[src/rtl/filt_cicd_ctrl_if.sv]
// Control/config/strobe bundle between system control and the CIC decimator sequencer.
// No storage; pure wiring, zero latency.
// No backpressure: strobes are fire-and-forget, config errors come back as a pulse.
interface filt_cicd_ctrl_if #(
  parameter int CNT_W = 7
);
  logic             i_ena;
  logic             i_cfg_we;
  logic [CNT_W-1:0] i_cfg_decim;
  logic [CNT_W-1:0] i_cfg_phase;
  logic             o_cfg_err;
  logic             o_clr;
  logic             o_intg_ena;
  logic             o_comb_ena;
  logic             o_oup_vld;
  logic [2:0]       o_state;
  logic             o_busy;

  // System-control side: drives run request and config, observes sequencing outputs.
  modport master (
    output i_ena, i_cfg_we, i_cfg_decim, i_cfg_phase,
    input  o_cfg_err, o_clr, o_intg_ena, o_comb_ena, o_oup_vld, o_state, o_busy
  );

  // Sequencer side.
  modport slave (
    input  i_ena, i_cfg_we, i_cfg_decim, i_cfg_phase,
    output o_cfg_err, o_clr, o_intg_ena, o_comb_ena, o_oup_vld, o_state, o_busy
  );
endinterface

[src/rtl/filt_cicd_ctrl.sv]
// Sequencer for the CIC decimator: clear, integrator enable, decimated comb strobe, settled-valid.
// Latency: clear 1 cycle after start, first strobe phase+2 cycles after start, valid P_COMB_LAT after a RUN strobe.
// No backpressure: dropping i_ena returns to IDLE next cycle and flushes pending valid pulses.
module filt_cicd_ctrl #(
  parameter int P_MAX_DECIMATION = 64,
  parameter int P_ORDER          = 3,
  parameter int P_DIFF_DELAY     = 1,
  parameter int P_COMB_LAT       = 1,
  parameter int P_DEF_DECIM      = 8,
  parameter int P_DEF_PHASE      = 0
) (
  input  logic             i_clk,
  input  logic             i_rst_an,
  filt_cicd_ctrl_if.slave  bus
);

  localparam int CNT_W    = $clog2(P_MAX_DECIMATION + 1);
  localparam int SETTLE_N = P_ORDER * P_DIFF_DELAY;
  localparam int SET_W    = $clog2(SETTLE_N + 1);

  typedef enum logic [2:0] {
    ST_IDLE   = 3'd0,
    ST_FLUSH  = 3'd1,
    ST_SETTLE = 3'd2,
    ST_RUN    = 3'd3
  } state_t;

  state_t           r_state;
  state_t           w_next;
  logic [CNT_W-1:0] r_decim;
  logic [CNT_W-1:0] r_phase;
  logic [CNT_W-1:0] r_cnt;
  logic [SET_W-1:0] r_settle;
  logic             r_cfg_err;

  logic             w_active;
  logic             w_stb;
  logic             w_run_stb;
  logic             w_cfg_ok;
  logic             w_clr;
  logic             w_intg;
  logic             w_settle_done;

  // Datapath is live (integrating, counting) only in SETTLE and RUN.
  assign w_active  = (r_state == ST_SETTLE) || (r_state == ST_RUN);
  assign w_stb     = w_active && (r_cnt == r_phase);
  assign w_run_stb = (r_state == ST_RUN) && w_stb;

  // The strobe that brings the settle count to N*M is the last masked one.
  assign w_settle_done = w_stb && (r_settle == SET_W'(SETTLE_N - 1));

  // A config pair is usable only if the phase lands inside the decimation period.
  assign w_cfg_ok = (bus.i_cfg_decim >= CNT_W'(2)) &&
                    (bus.i_cfg_decim <= CNT_W'(P_MAX_DECIMATION)) &&
                    (bus.i_cfg_phase < bus.i_cfg_decim);

  // State register.
  always_ff @(posedge i_clk) begin
    if (!i_rst_an) begin
      r_state <= ST_IDLE;
    end else begin
      r_state <= w_next;
    end
  end

  // Next-state and Moore outputs; a dropped run request wins over every transition.
  always_comb begin
    w_next = r_state;
    w_clr  = 1'b0;
    w_intg = 1'b0;
    case (r_state)
      ST_IDLE: begin
        if (bus.i_ena) w_next = ST_FLUSH;
      end
      ST_FLUSH: begin
        w_clr  = 1'b1;
        w_next = ST_SETTLE;
      end
      ST_SETTLE: begin
        w_intg = 1'b1;
        if (w_settle_done) w_next = ST_RUN;
      end
      ST_RUN: begin
        w_intg = 1'b1;
      end
      default: begin
        w_next = ST_IDLE;
      end
    endcase
    if (!bus.i_ena) w_next = ST_IDLE;
  end

  // Decimation counter: zeroed by FLUSH, free-runs 0..decim-1 while the datapath is live.
  always_ff @(posedge i_clk) begin
    if (!i_rst_an) begin
      r_cnt <= '0;
    end else if (w_active) begin
      if (r_cnt == (r_decim - CNT_W'(1))) begin
        r_cnt <= '0;
      end else begin
        r_cnt <= r_cnt + CNT_W'(1);
      end
    end else begin
      r_cnt <= '0;
    end
  end

  // Settle counter: counts the masked strobes seen in SETTLE.
  always_ff @(posedge i_clk) begin
    if (!i_rst_an) begin
      r_settle <= '0;
    end else if (r_state == ST_FLUSH) begin
      r_settle <= '0;
    end else if ((r_state == ST_SETTLE) && w_stb) begin
      r_settle <= r_settle + SET_W'(1);
    end
  end

  // Config registers: writable only while idle, so a run never sees its timing change.
  always_ff @(posedge i_clk) begin
    if (!i_rst_an) begin
      r_decim   <= CNT_W'(P_DEF_DECIM);
      r_phase   <= CNT_W'(P_DEF_PHASE);
      r_cfg_err <= 1'b0;
    end else begin
      r_cfg_err <= 1'b0;
      if (bus.i_cfg_we) begin
        if ((r_state == ST_IDLE) && w_cfg_ok) begin
          r_decim <= bus.i_cfg_decim;
          r_phase <= bus.i_cfg_phase;
        end else begin
          r_cfg_err <= 1'b1;
        end
      end
    end
  end

  // Valid pipeline mirrors the comb output register latency.
  generate
    if (P_COMB_LAT == 0) begin : g_nolat
      assign bus.o_oup_vld = w_run_stb;
    end else begin : g_lat
      logic [P_COMB_LAT-1:0] r_vld_sr;
      logic [P_COMB_LAT:0]   w_vld_tap;

      assign w_vld_tap = {r_vld_sr, w_run_stb};

      // Flushed on stop or reset so no stale valid leaks out of an aborted run.
      always_ff @(posedge i_clk) begin
        if (!i_rst_an || !bus.i_ena) begin
          r_vld_sr <= '0;
        end else begin
          r_vld_sr <= w_vld_tap[P_COMB_LAT-1:0];
        end
      end

      assign bus.o_oup_vld = w_vld_tap[P_COMB_LAT];
    end
  endgenerate

  assign bus.o_cfg_err  = r_cfg_err;
  assign bus.o_clr      = w_clr;
  assign bus.o_intg_ena = w_intg;
  assign bus.o_comb_ena = w_stb;
  assign bus.o_state    = r_state;
  assign bus.o_busy     = (r_state != ST_IDLE);

endmodule

[src/flat_wrapper.sv]
// flat-port wrapper written by rule: the top's interface ports become plain ports
module filt_cicd_ctrl_flat 
#(
  parameter int P_MAX_DECIMATION = 64,
  parameter int P_ORDER          = 3,
  parameter int P_DIFF_DELAY     = 1,
  parameter int P_COMB_LAT       = 1,
  parameter int P_DEF_DECIM      = 8,
  parameter int P_DEF_PHASE      = 0
)
  (i_clk, i_rst_an, bus_i_ena, bus_i_cfg_we, bus_i_cfg_decim, bus_i_cfg_phase, bus_o_cfg_err, bus_o_clr, bus_o_intg_ena, bus_o_comb_ena, bus_o_oup_vld, bus_o_state, bus_o_busy);
  filt_cicd_ctrl_if #(.CNT_W(7)) bus_i ();
  input  logic i_clk;
  input  logic i_rst_an;
  input wire logic [$bits(bus_i.i_ena)-1:0] bus_i_ena;
  input wire logic [$bits(bus_i.i_cfg_we)-1:0] bus_i_cfg_we;
  input wire logic [$bits(bus_i.i_cfg_decim)-1:0] bus_i_cfg_decim;
  input wire logic [$bits(bus_i.i_cfg_phase)-1:0] bus_i_cfg_phase;
  output wire logic [$bits(bus_i.o_cfg_err)-1:0] bus_o_cfg_err;
  output wire logic [$bits(bus_i.o_clr)-1:0] bus_o_clr;
  output wire logic [$bits(bus_i.o_intg_ena)-1:0] bus_o_intg_ena;
  output wire logic [$bits(bus_i.o_comb_ena)-1:0] bus_o_comb_ena;
  output wire logic [$bits(bus_i.o_oup_vld)-1:0] bus_o_oup_vld;
  output wire logic [$bits(bus_i.o_state)-1:0] bus_o_state;
  output wire logic [$bits(bus_i.o_busy)-1:0] bus_o_busy;
  assign bus_i.i_ena = bus_i_ena;
  assign bus_i.i_cfg_we = bus_i_cfg_we;
  assign bus_i.i_cfg_decim = bus_i_cfg_decim;
  assign bus_i.i_cfg_phase = bus_i_cfg_phase;
  assign bus_o_cfg_err = bus_i.o_cfg_err;
  assign bus_o_clr = bus_i.o_clr;
  assign bus_o_intg_ena = bus_i.o_intg_ena;
  assign bus_o_comb_ena = bus_i.o_comb_ena;
  assign bus_o_oup_vld = bus_i.o_oup_vld;
  assign bus_o_state = bus_i.o_state;
  assign bus_o_busy = bus_i.o_busy;
  filt_cicd_ctrl #(.P_MAX_DECIMATION(P_MAX_DECIMATION), .P_ORDER(P_ORDER), .P_DIFF_DELAY(P_DIFF_DELAY), .P_COMB_LAT(P_COMB_LAT), .P_DEF_DECIM(P_DEF_DECIM), .P_DEF_PHASE(P_DEF_PHASE)) u_core (.i_clk(i_clk), .i_rst_an(i_rst_an), .bus(bus_i));
endmodule
[config.mk]
export PLATFORM = ihp-sg13g2
export DESIGN_NAME = filt_cicd_ctrl_flat
export DESIGN_NICKNAME = d
export VERILOG_FILES = /design/src/rtl/filt_cicd_ctrl_if.sv /design/src/rtl/filt_cicd_ctrl.sv /design/src/flat_wrapper.sv
export SDC_FILE = /design/constraint.sdc
export NUM_CORES = 1
export LEC_CHECK = 0
export BUFFER_PORTS_ARGS = -buffer_cell sg13g2_buf_4
export CELL_PAD_IN_SITES_DETAIL_PLACEMENT = 0
export CELL_PAD_IN_SITES_GLOBAL_PLACEMENT = 1
export CORE_ASPECT_RATIO = 2
export CORE_UTILIZATION = 35
export CTS_BUF_LIST = sg13g2_buf_8
export DETAILED_ROUTE_END_ITERATION = 12
export PLACE_DENSITY = 0.76
export SYNTH_ARGS = -nofsm -noshare
export SYNTH_HDL_FRONTEND = slang
export SYNTH_SLANG_ARGS = --single-unit
[constraint.sdc]
create_clock -name i_clk -period 1.3 [get_ports i_clk]
set_input_delay 0.26 -clock i_clk [delete_from_list [all_inputs] [get_ports i_clk]]
set_output_delay 0.26 -clock i_clk [all_outputs]
set_load 0.05 [all_outputs]
# Yosys cells after proc, flatten, opt, wreduce, memory -nomap -nowiden
# Index checks and enable logic that the tools add are counted.
# totals
register_bits	28
output_inout_bits	9
word_cells	48
# op_classes
add_sub_neg	3
n_lt_le_gt_ge	3
eq_ne	7
mux	5
bitwise	3
reduce_logical	20
# op_table
op	n
$eq A7 B7 Y1	2
$pmux W3 S4	1
$reduce_and A2 Y1	4
$add A7 B1 Y7 const B	1
$ge A7 B2 Y1 const B	1
$le A7 B7 Y1 const B	1
$logic_and A1 B1 Y1	7
$lt A7 B7 Y1	1
$sub A7 B1 Y7 const B	1
$eq A3 B2 Y1 const B	2
$reduce_or A2 Y1	2
$eq A3 B1 Y1 const B	1
$logic_not A3 Y1	1
$mux W1	3
$mux W3	1
$not A1 Y1	3
$reduce_bool A3 Y1	1
$reduce_or A3 Y1	1
$add A2 B1 Y2 const B	1
$eq A2 B2 Y1 const B	1
$logic_not A1 Y1	2
$logic_or A1 B1 Y1	2
$ne A2 B1 Y1 const B	1

# Longest topological paths before layout
# Gate-level depths: netlist (run 1).
# logic_depth
ltp_word	6
ltp_mapped	7
ltp_nobuf	6

# Worst setup path after synthesis (run 1)
# OpenSTA, ideal clock, no wires.
# synth_path
path_type	register to register
startpoint	register u_core.r_state[0] (netlist: u_core.bus.o_state[0])
endpoint	register u_core.r_decim[3]
setup_time_ns	0.122
arrival_ns	1.316
path_slack_ns	-0.138
stages_incl_launch_ff	7
path_cell_list	dfrbpq_1 > or2_1 > nor4_1 > a21oi_1 > nor2b_2 > buf_8 > mux2_1
# synth_via
elab_chain_cells	3
# synth_rtl
item	line	rtl
from (decl)	filt_cicd_ctrl.sv:28	state_t r_state;
from (signal assigned)	filt_cicd_ctrl.sv:62	r_state <= w_next;
$logic_not A3 Y1	filt_cicd_ctrl.sv:128	if ((r_state == ST_IDLE) && w_cfg_ok) begin
$logic_and A1 B1 Y1	filt_cicd_ctrl.sv:128	
$reduce_and A2 Y1 (no line)	n/a	
to (signal assigned)	filt_cicd_ctrl.sv:122	r_decim <= CNT_W'(P_DEF_DECIM);
to (signal assigned)	filt_cicd_ctrl.sv:129	r_decim <= bus.i_cfg_decim;
to (decl)	filt_cicd_ctrl.sv:30	logic [CNT_W-1:0] r_decim;
# Every way passes these cells.
# A chain may end at the register's enable or synchronous reset.

# Final worst setup path (run 1)
# layout_path
startpoint	input bus_i_cfg_decim[1]
endpoint	register u_core.r_phase[4]
# layout_via
elab_chain_cells	5
elab_cells_between_ends	7
classes_between	order compare (3); reduce/logical (4)
# layout_rtl
item	line	rtl
from (decl)	flat_wrapper.sv:17	input wire logic [$bits(bus_i.i_cfg_decim)-1:0] bus_i_cfg_decim;
$ge A7 B2 Y1 or $le A7 B7 Y1 (tied branches)	filt_cicd_ctrl.sv:53, filt_cicd_ctrl.sv:54	
$logic_and A1 B1 Y1	filt_cicd_ctrl.sv:53	assign w_cfg_ok = (bus.i_cfg_decim >= CNT_W'(2)) &&
$logic_and A1 B1 Y1 *	filt_cicd_ctrl.sv:54	(bus.i_cfg_decim <= CNT_W'(P_MAX_DECIMATION)) &&
$logic_and A1 B1 Y1 *	filt_cicd_ctrl.sv:128	
$reduce_and A2 Y1 (no line) *	n/a	
to (signal assigned)	filt_cicd_ctrl.sv:123	r_phase <= CNT_W'(P_DEF_PHASE);
to (signal assigned)	filt_cicd_ctrl.sv:130	r_phase <= bus.i_cfg_phase;
to (decl)	filt_cicd_ctrl.sv:31	logic [CNT_W-1:0] r_phase;
# Every way passes the cells marked *; elsewhere a longest branch is shown, timed or not.

==> results of run 1 <==
-- power groups by stage --
| stage | Combinational [mW] | Clock [mW] | Sequential, mW |
|---|---|---|---|
| floorplan | 0.0963 | 0 | 1.17 |
| global placement | 0.179 | 0 | 1.16 |
| CTS | 0.180 | 0.507 | 1.15 |
| detailed placement | 0.179 | 0 | 1.16 |
| finish | 0.181 | 0.487 | 1.15 |
| global route | 0.196 | 0.552 | 1.15 |
-- routing by layer --
metal,share of wire,GRT usage,vias up
Metal5,0,0,-
Metal4,0.026,0.00234,0
Metal3,0.29,0.0547,27
Metal2,0.68,0.157,528
Metal1,-,-,739
-- area by class of cell --
cell class / instances / area [um2]
Multi-Input combinational cell: 138 / 1540
Clock buffer: 5 / 118
Fill cell: 516 / 4560
Inverter: 10 / 54.4
Clock inverter: 2 / 10.9
Tie cell: 28 / 203
Sequential cell: 27 / 1330
Timing Repair Buffer: 41 / 513
-- logic make-up (layout without fill, tap and decap cells) --
kind of cell / count (synthesis) / in the layout
other: 2 / 28
XOR/XNOR: 21 / 21
multiplexers: 15 / 15
AO/OA/AOI/OAI: 18 / 18
AND/OR/NAND/NOR: 84 / 84
flip-flops: 27 / 27
buffers and inverters: 17 / 58
-- worst max-delay path: cells and delay by family --
family                 cells  cell delay [ns]
buffers and inverters      3             0.22
AND/OR/NAND/NOR            1             0.16
multiplexers               1             0.15
AO/OA/AOI/OAI              3             0.49
-- cell usage after synthesis (all sizes together) (2+ instances only) --
library cell,count
xor2,7
nand3b,3
dfrbpq,27
nor2,18
buf,7
nand4,2
nand2b,9
a221oi,2
xnor2,14
mux2,15
a21oi,7
inv,10
nand3,4
nand2,7
o21ai,8
nor3,5
or2,3
nor2b,7
nor4,4
and2,20
-- through the flow --
step           utilization  total power, mW  worst slack, ns  area (um2)  hold WS (ns)
6_report             0.453             1.81           0.0409        3770         0.284
5_1_grt              0.453             1.89         -0.00126        3770         0.278
4_1_cts              0.451             1.83           0.0352        3760         0.277
3_5_place_dp         0.435             1.34          -0.0741        3620         0.291
3_3_place_gp         0.435             1.34          -0.0889        3620         0.277
2_1_floorplan            -             1.26          0.00809        3180         0.264
-- sequential cells by signal, summed over array words and instances, names as in the netlist --
register              cells
u_core.r_phase            7
u_core.bus.o_state        2
u_core.r_settle           2
u_core.bus.o_oup_vld      1
u_core.bus.o_cfg_err      1
u_core.r_decim            7
u_core.r_cnt              7
-- what timing repair did --
item                                    4_1_cts  5_1_grt
hold buffers                                  0        0
endpoints found under the setup margin        1       15
resized for setup                             0        2
pin swaps                                     1        2
setup buffers                                 1        0
cloned                                        0        0
-- worst max path at each step --
| stage | from | endpoint | cells past startpoint |
|---|---|---|---|
| final | bus_i_cfg_decim[1] | u_core.r_phase[4] | 8 |
| after global routing | u_core.r_cnt[1] | bus_o_comb_ena | 4 |
| after CTS | u_core.bus.o_state[1] | u_core.r_phase[0] | 7 |
| after detailed placement | bus_i_cfg_decim[1] | u_core.r_phase[0] | 8 |
| after global placement | bus_i_cfg_decim[6] | u_core.r_phase[0] | 8 |
| after floorplan | u_core.bus.o_state[0] | u_core.r_decim[3] | 6 |
==> results.yml, run 1 <==
outcome:
  status: "completed"
placed_design:
  dpl.hpwl_um: 4570
  io_buffers: 25
  finalWeightedCongestion: 0.475
  dpl.cell_count: 243
cts:
  cts.sinks: 27
  worstSkewPairLatency_ns: 0.14
  cts_tree: "built"
  cts.clk_slew.worst_paths_ns: 0.03
  root_buffer: "buf_8"
  cts_htree_levels: 2
  clock_path_buffers: 2
  cts_buffers: 5
timing:
  slew_headroom: 0.914
  min_period_ns: 1.26
  drv_fanout: 0
  rsz0062_at_grt: "yes"
  slew_viol_final: 0
  final.setup_skew_ns: 0.00202
  finalCritPeriodShare: 0.969
  fmax_ghz: 0.794
  setup_violations: 0
  finalHoldViolations: 0
  setup_tns_ns: 0
  worstMarginPinSlew_ns: 0.214
min_path:
  hold_depth: 2
  hp-class: "input port to register"
  hold_start: "bus_i_ena"
  hold_end: "u_core.bus.o_oup_vld"
worst_setup_path:
  reg2reg_slack_ns: 0.08
  cpMostUsedCell: "a221oi_1"
  critPathMaxFanout: 7
  critical_path_arrival_ns: 1.29
  crit_chain: "buf_4, inv_1, a221oi_1, a221oi_1, a21oi_1, nor2b_2, buf_8, mux2_1"
  critical_path.slowest_cell: "a221oi_1"
  r2r-end: "u_core.r_phase[4]"
  startpoint_type: "input port"
  end_kind: "register"
  crit_required_ns: 1.33
  cp_slowest_stage_delay_ns: 0.23
  crit_type: "input port to register"
  reg2reg_depth: 7
  reg2reg_from: "u_core.bus.o_state[1]"
floorplanning:
  coreArea_um2: 8330
  fp.dieW_um: 100
  io_pins: 27
  taps: 0
  initial_core_util: 0.357
  die_h_um: 165
  core.rowCount: 34
  dieArea_um2: 16600
logic_synthesis:
  synth_flop_cell: "dfrbpq_1"
  netlist_instances: 184
  ys_ff_latch: 27
  synth_xor_area_frac: 0.102
  syn-cell-area_um2: 2980
  synthSimpleGateAreaFrac: 0.256
  synth-compound-area-share: 0.0591
  yosys-top-cells-area: "dfrbpq_1 44%, mux2_1 9.1%, xnor2_1 6.8%"
  synthMuxAreaShare: 0.0915
  ys_seq_area_frac: 0.445
  avgSynthCellArea_um2: 16.2
  synth_top_area_frac: 0.445
  yosys_warnings: 1
  synth_comb_area_leader: "simple AND/OR/NAND/NOR gates"
  synth_top_area_cell: "dfrbpq_1"
  yosysUniqueCellTypes: 29
route:
  routedWlPerCell_um: 21.7
  drt-metal2-wl_um: 3700
  via_count: 1294
  drcViolationCount: 0
  via_per_inst: 5.16
  wl_metal3_um: 1600
  firstDrtPassIters: 4
  drt-initial-drc-count: 82
  dr_wl_metal4_um: 144
  postRouteAntennaNets: 0
  wl_um: 5450
cells_and_area:
  drive_above_1_share: 0.167
  syn_to_final_growth_pct: 26.7
  layoutNonFillerInstCount: 251
  antenna_cells: 0
  layout_commonest_cell: "tiehi"
  final_cell_mix: "27 x tiehi, 25 x buf_4, 24 x dfrbpq_1"
  finish.net_count: 269
pwr:
  vdd_ir_drop_max_v: 0.00377
  clockPowerShare: 0.268
  p_per_area_nw_per_um2: 481
  pwr-share-seq: 0.632
  cellLeakagePower_nw: 302
  switchingPower_mw: 0.301
  combPwrFrac: 0.100
  p_int_mw: 1.51
  swShare: 0.166
global_routing:
  overflow: 0
  grt_pass1_vias: 1319
  grt_pass1_wl_um: 8730
  grt_max_degree: 9
  antenna_found_initial: 0
  grt_usage: 0.0505
flow_run:
  drv_cap: 0
(Power assumes the default switching activity.)
==> run 2: changes to the inputs <==
Settings changed: RECOVER_POWER set to 50.
==> results.yml, run 2 (synthesized netlist as in run 1, its figures left out) <==
placed_design:
  dpl.cell_count: 243
  finalWeightedCongestion: 0.475
  io_buffers: 25
  place_area_um2: 3620
  dpl.hpwl_um: 4570
cts:
  clock_path_buffers: 2
  root_buffer: "buf_8"
  postCtsHoldBufs: 0
  cts.clk_slew.worst_paths_ns: 0.03
  worstSkewPairLatency_ns: 0.14
  cts_htree_levels: 2
  cts_buffers: 5
  cts.sinks: 27
  cts_tree: "built"
route:
  dr_wl_metal4_um: 196
  drcViolationCount: 0
  drt-metal2-wl_um: 3650
  firstDrtPassIters: 4
  wl_um: 5440
  postRouteAntennaNets: 0
  wl_metal3_um: 1590
  via_per_inst: 5.10
  drt-initial-drc-count: 86
  via_count: 1281
  routedWlPerCell_um: 21.7
worst_setup_path:
  startpoint_type: "input port"
  critPathMaxFanout: 7
  crit_chain: "buf_4, inv_1, a221oi_1, a221oi_1, a21oi_1, nor2b_2, buf_8, mux2_1"
  critical_path_arrival_ns: 1.29
  reg2reg_depth: 7
  critical_path.slowest_cell: "a221oi_1"
  cp.depth: 8
  cp_slowest_stage_delay_ns: 0.23
  critPathTopFamily: "compound AO/OA/AOI/OAI gates"
  reg2reg_slack_ns: 0.11
  crit_required_ns: 1.33
  end_kind: "register"
  critPathBufInv: 3
  cpMostUsedCell: "a221oi_1"
  crit_type: "input port to register"
global_routing:
  metal3_usage: 0.0547
  metal4_usage: 0.00234
  overflow: 0
  grt_usage: 0.0505
  grt_pass1_wl_um: 8730
  grt_max_degree: 9
  use_metal2: 0.157
  antenna_found_initial: 0
  grt_busiest_layer: "Metal2"
  grt_pass1_vias: 1319
floorplanning:
  taps: 0
  initial_core_util: 0.357
  die_h_um: 165
  core.rowCount: 34
  dieArea_um2: 16600
  io_pins: 27
  coreArea_um2: 8330
  fp.dieW_um: 100
min_path:
  hold_depth: 2
  hp-class: "input port to register"
cells_and_area:
  finish.net_count: 269
  final_cell_mix: "27 x tiehi, 24 x dfrbpq_1, 21 x buf_1"
  top_regs: "u_core.r_cnt x7, u_core.r_decim x7, u_core.r_phase x7"
  fin_util: 0.446
  antenna_cells: 0
  final_cell_area_um2: 3710
  fillers: 522
  layout_commonest_cell: "tiehi"
  syn_to_final_growth_pct: 24.8
  layoutNonFillerInstCount: 251
  drive_above_1_share: 0.135
timing:
  slew_headroom: 0.912
  setup_tns_ns: 0
  finalCritPeriodShare: 0.969
  finalHoldViolations: 0
  slew_viol_final: 0
  rsz0062_at_grt: "yes"
  setup_violations: 0
  fmax_ghz: 0.794
  min_period_ns: 1.26
  worstMarginPinSlew_ns: 0.221
  drv_fanout: 0
  final.setup_skew_ns: 0.00229
pwr:
  p_per_area_nw_per_um2: 487
  vdd_ir_drop_max_v: 0.00377
  cellLeakagePower_nw: 304
outcome:
  status: "completed"
flow_run:
  drv_cap: 0
## run 2: stage by stage
stage / hold slack (ns) / total power, mW / setup slack [ns]
6_report: 0.283 / 1.81 / 0.0408
2_1_floorplan: 0.264 / 1.26 / 0.00809
3_3_place_gp: 0.277 / 1.34 / -0.0889
4_1_cts: 0.277 / 1.83 / 0.0352
3_5_place_dp: 0.291 / 1.34 / -0.0741
5_1_grt: 0.278 / 1.89 / -0.00126
## run 2: worst paths after layout
path	from	end
worst max-delay path	bus_i_cfg_decim[1]	u_core.r_phase[4]
worst max register to register	u_core.bus.o_state[1]	u_core.r_phase[4]
worst min register to register	u_core.r_cnt[0]	u_core.r_cnt[0]
worst min-delay path	bus_i_ena	u_core.bus.o_oup_vld
## run 2: final cells by class
class	instances	area, um2	share of cell area
multi-input cells	138	1540	0.415
flip-flops and latches	27	1330	0.358
repair buffers	41	455	0.123
tie cells	28	203	0.0547
clock buffers	5	118	0.0318
inverters	10	54.4	0.0147
clock inverters	2	10.9	0.00293
## run 2: worst register-to-register path: stages, from the launching register on
cell and delay (ns):
dfrbpq_2 0.21, nor4_2 0.17, o21ai_1 0.08, nor3_1 0.15, a21oi_1 0.09, nor2b_2 0.11
buf_8 0.11, mux2_1 0.15
## run 2: where the power goes
part           total (mW)  internal, mW  switching [mW]
clock network       0.487         0.289           0.198
logic               0.173        0.0770          0.0956
registers            1.15          1.14         0.00693
total                1.81          1.51           0.301
## run 2: metal layers
| metal | share of wire | vias up |
|---|---|---|
| Metal5 | 0 | - |
| Metal4 | 0.036 | 0 |
| Metal3 | 0.29 | 27 |
| Metal2 | 0.67 | 515 |
| Metal1 | - | 739 |
## run 2: timing repair
action | 4_1_cts | 5_1_grt
pin swaps | 1 | 2
gates resized for setup | 0 | 2
setup buffers | 1 | 0
endpoints found under the hold margin | 0 | 0
setup endpoints to repair | 1 | 15
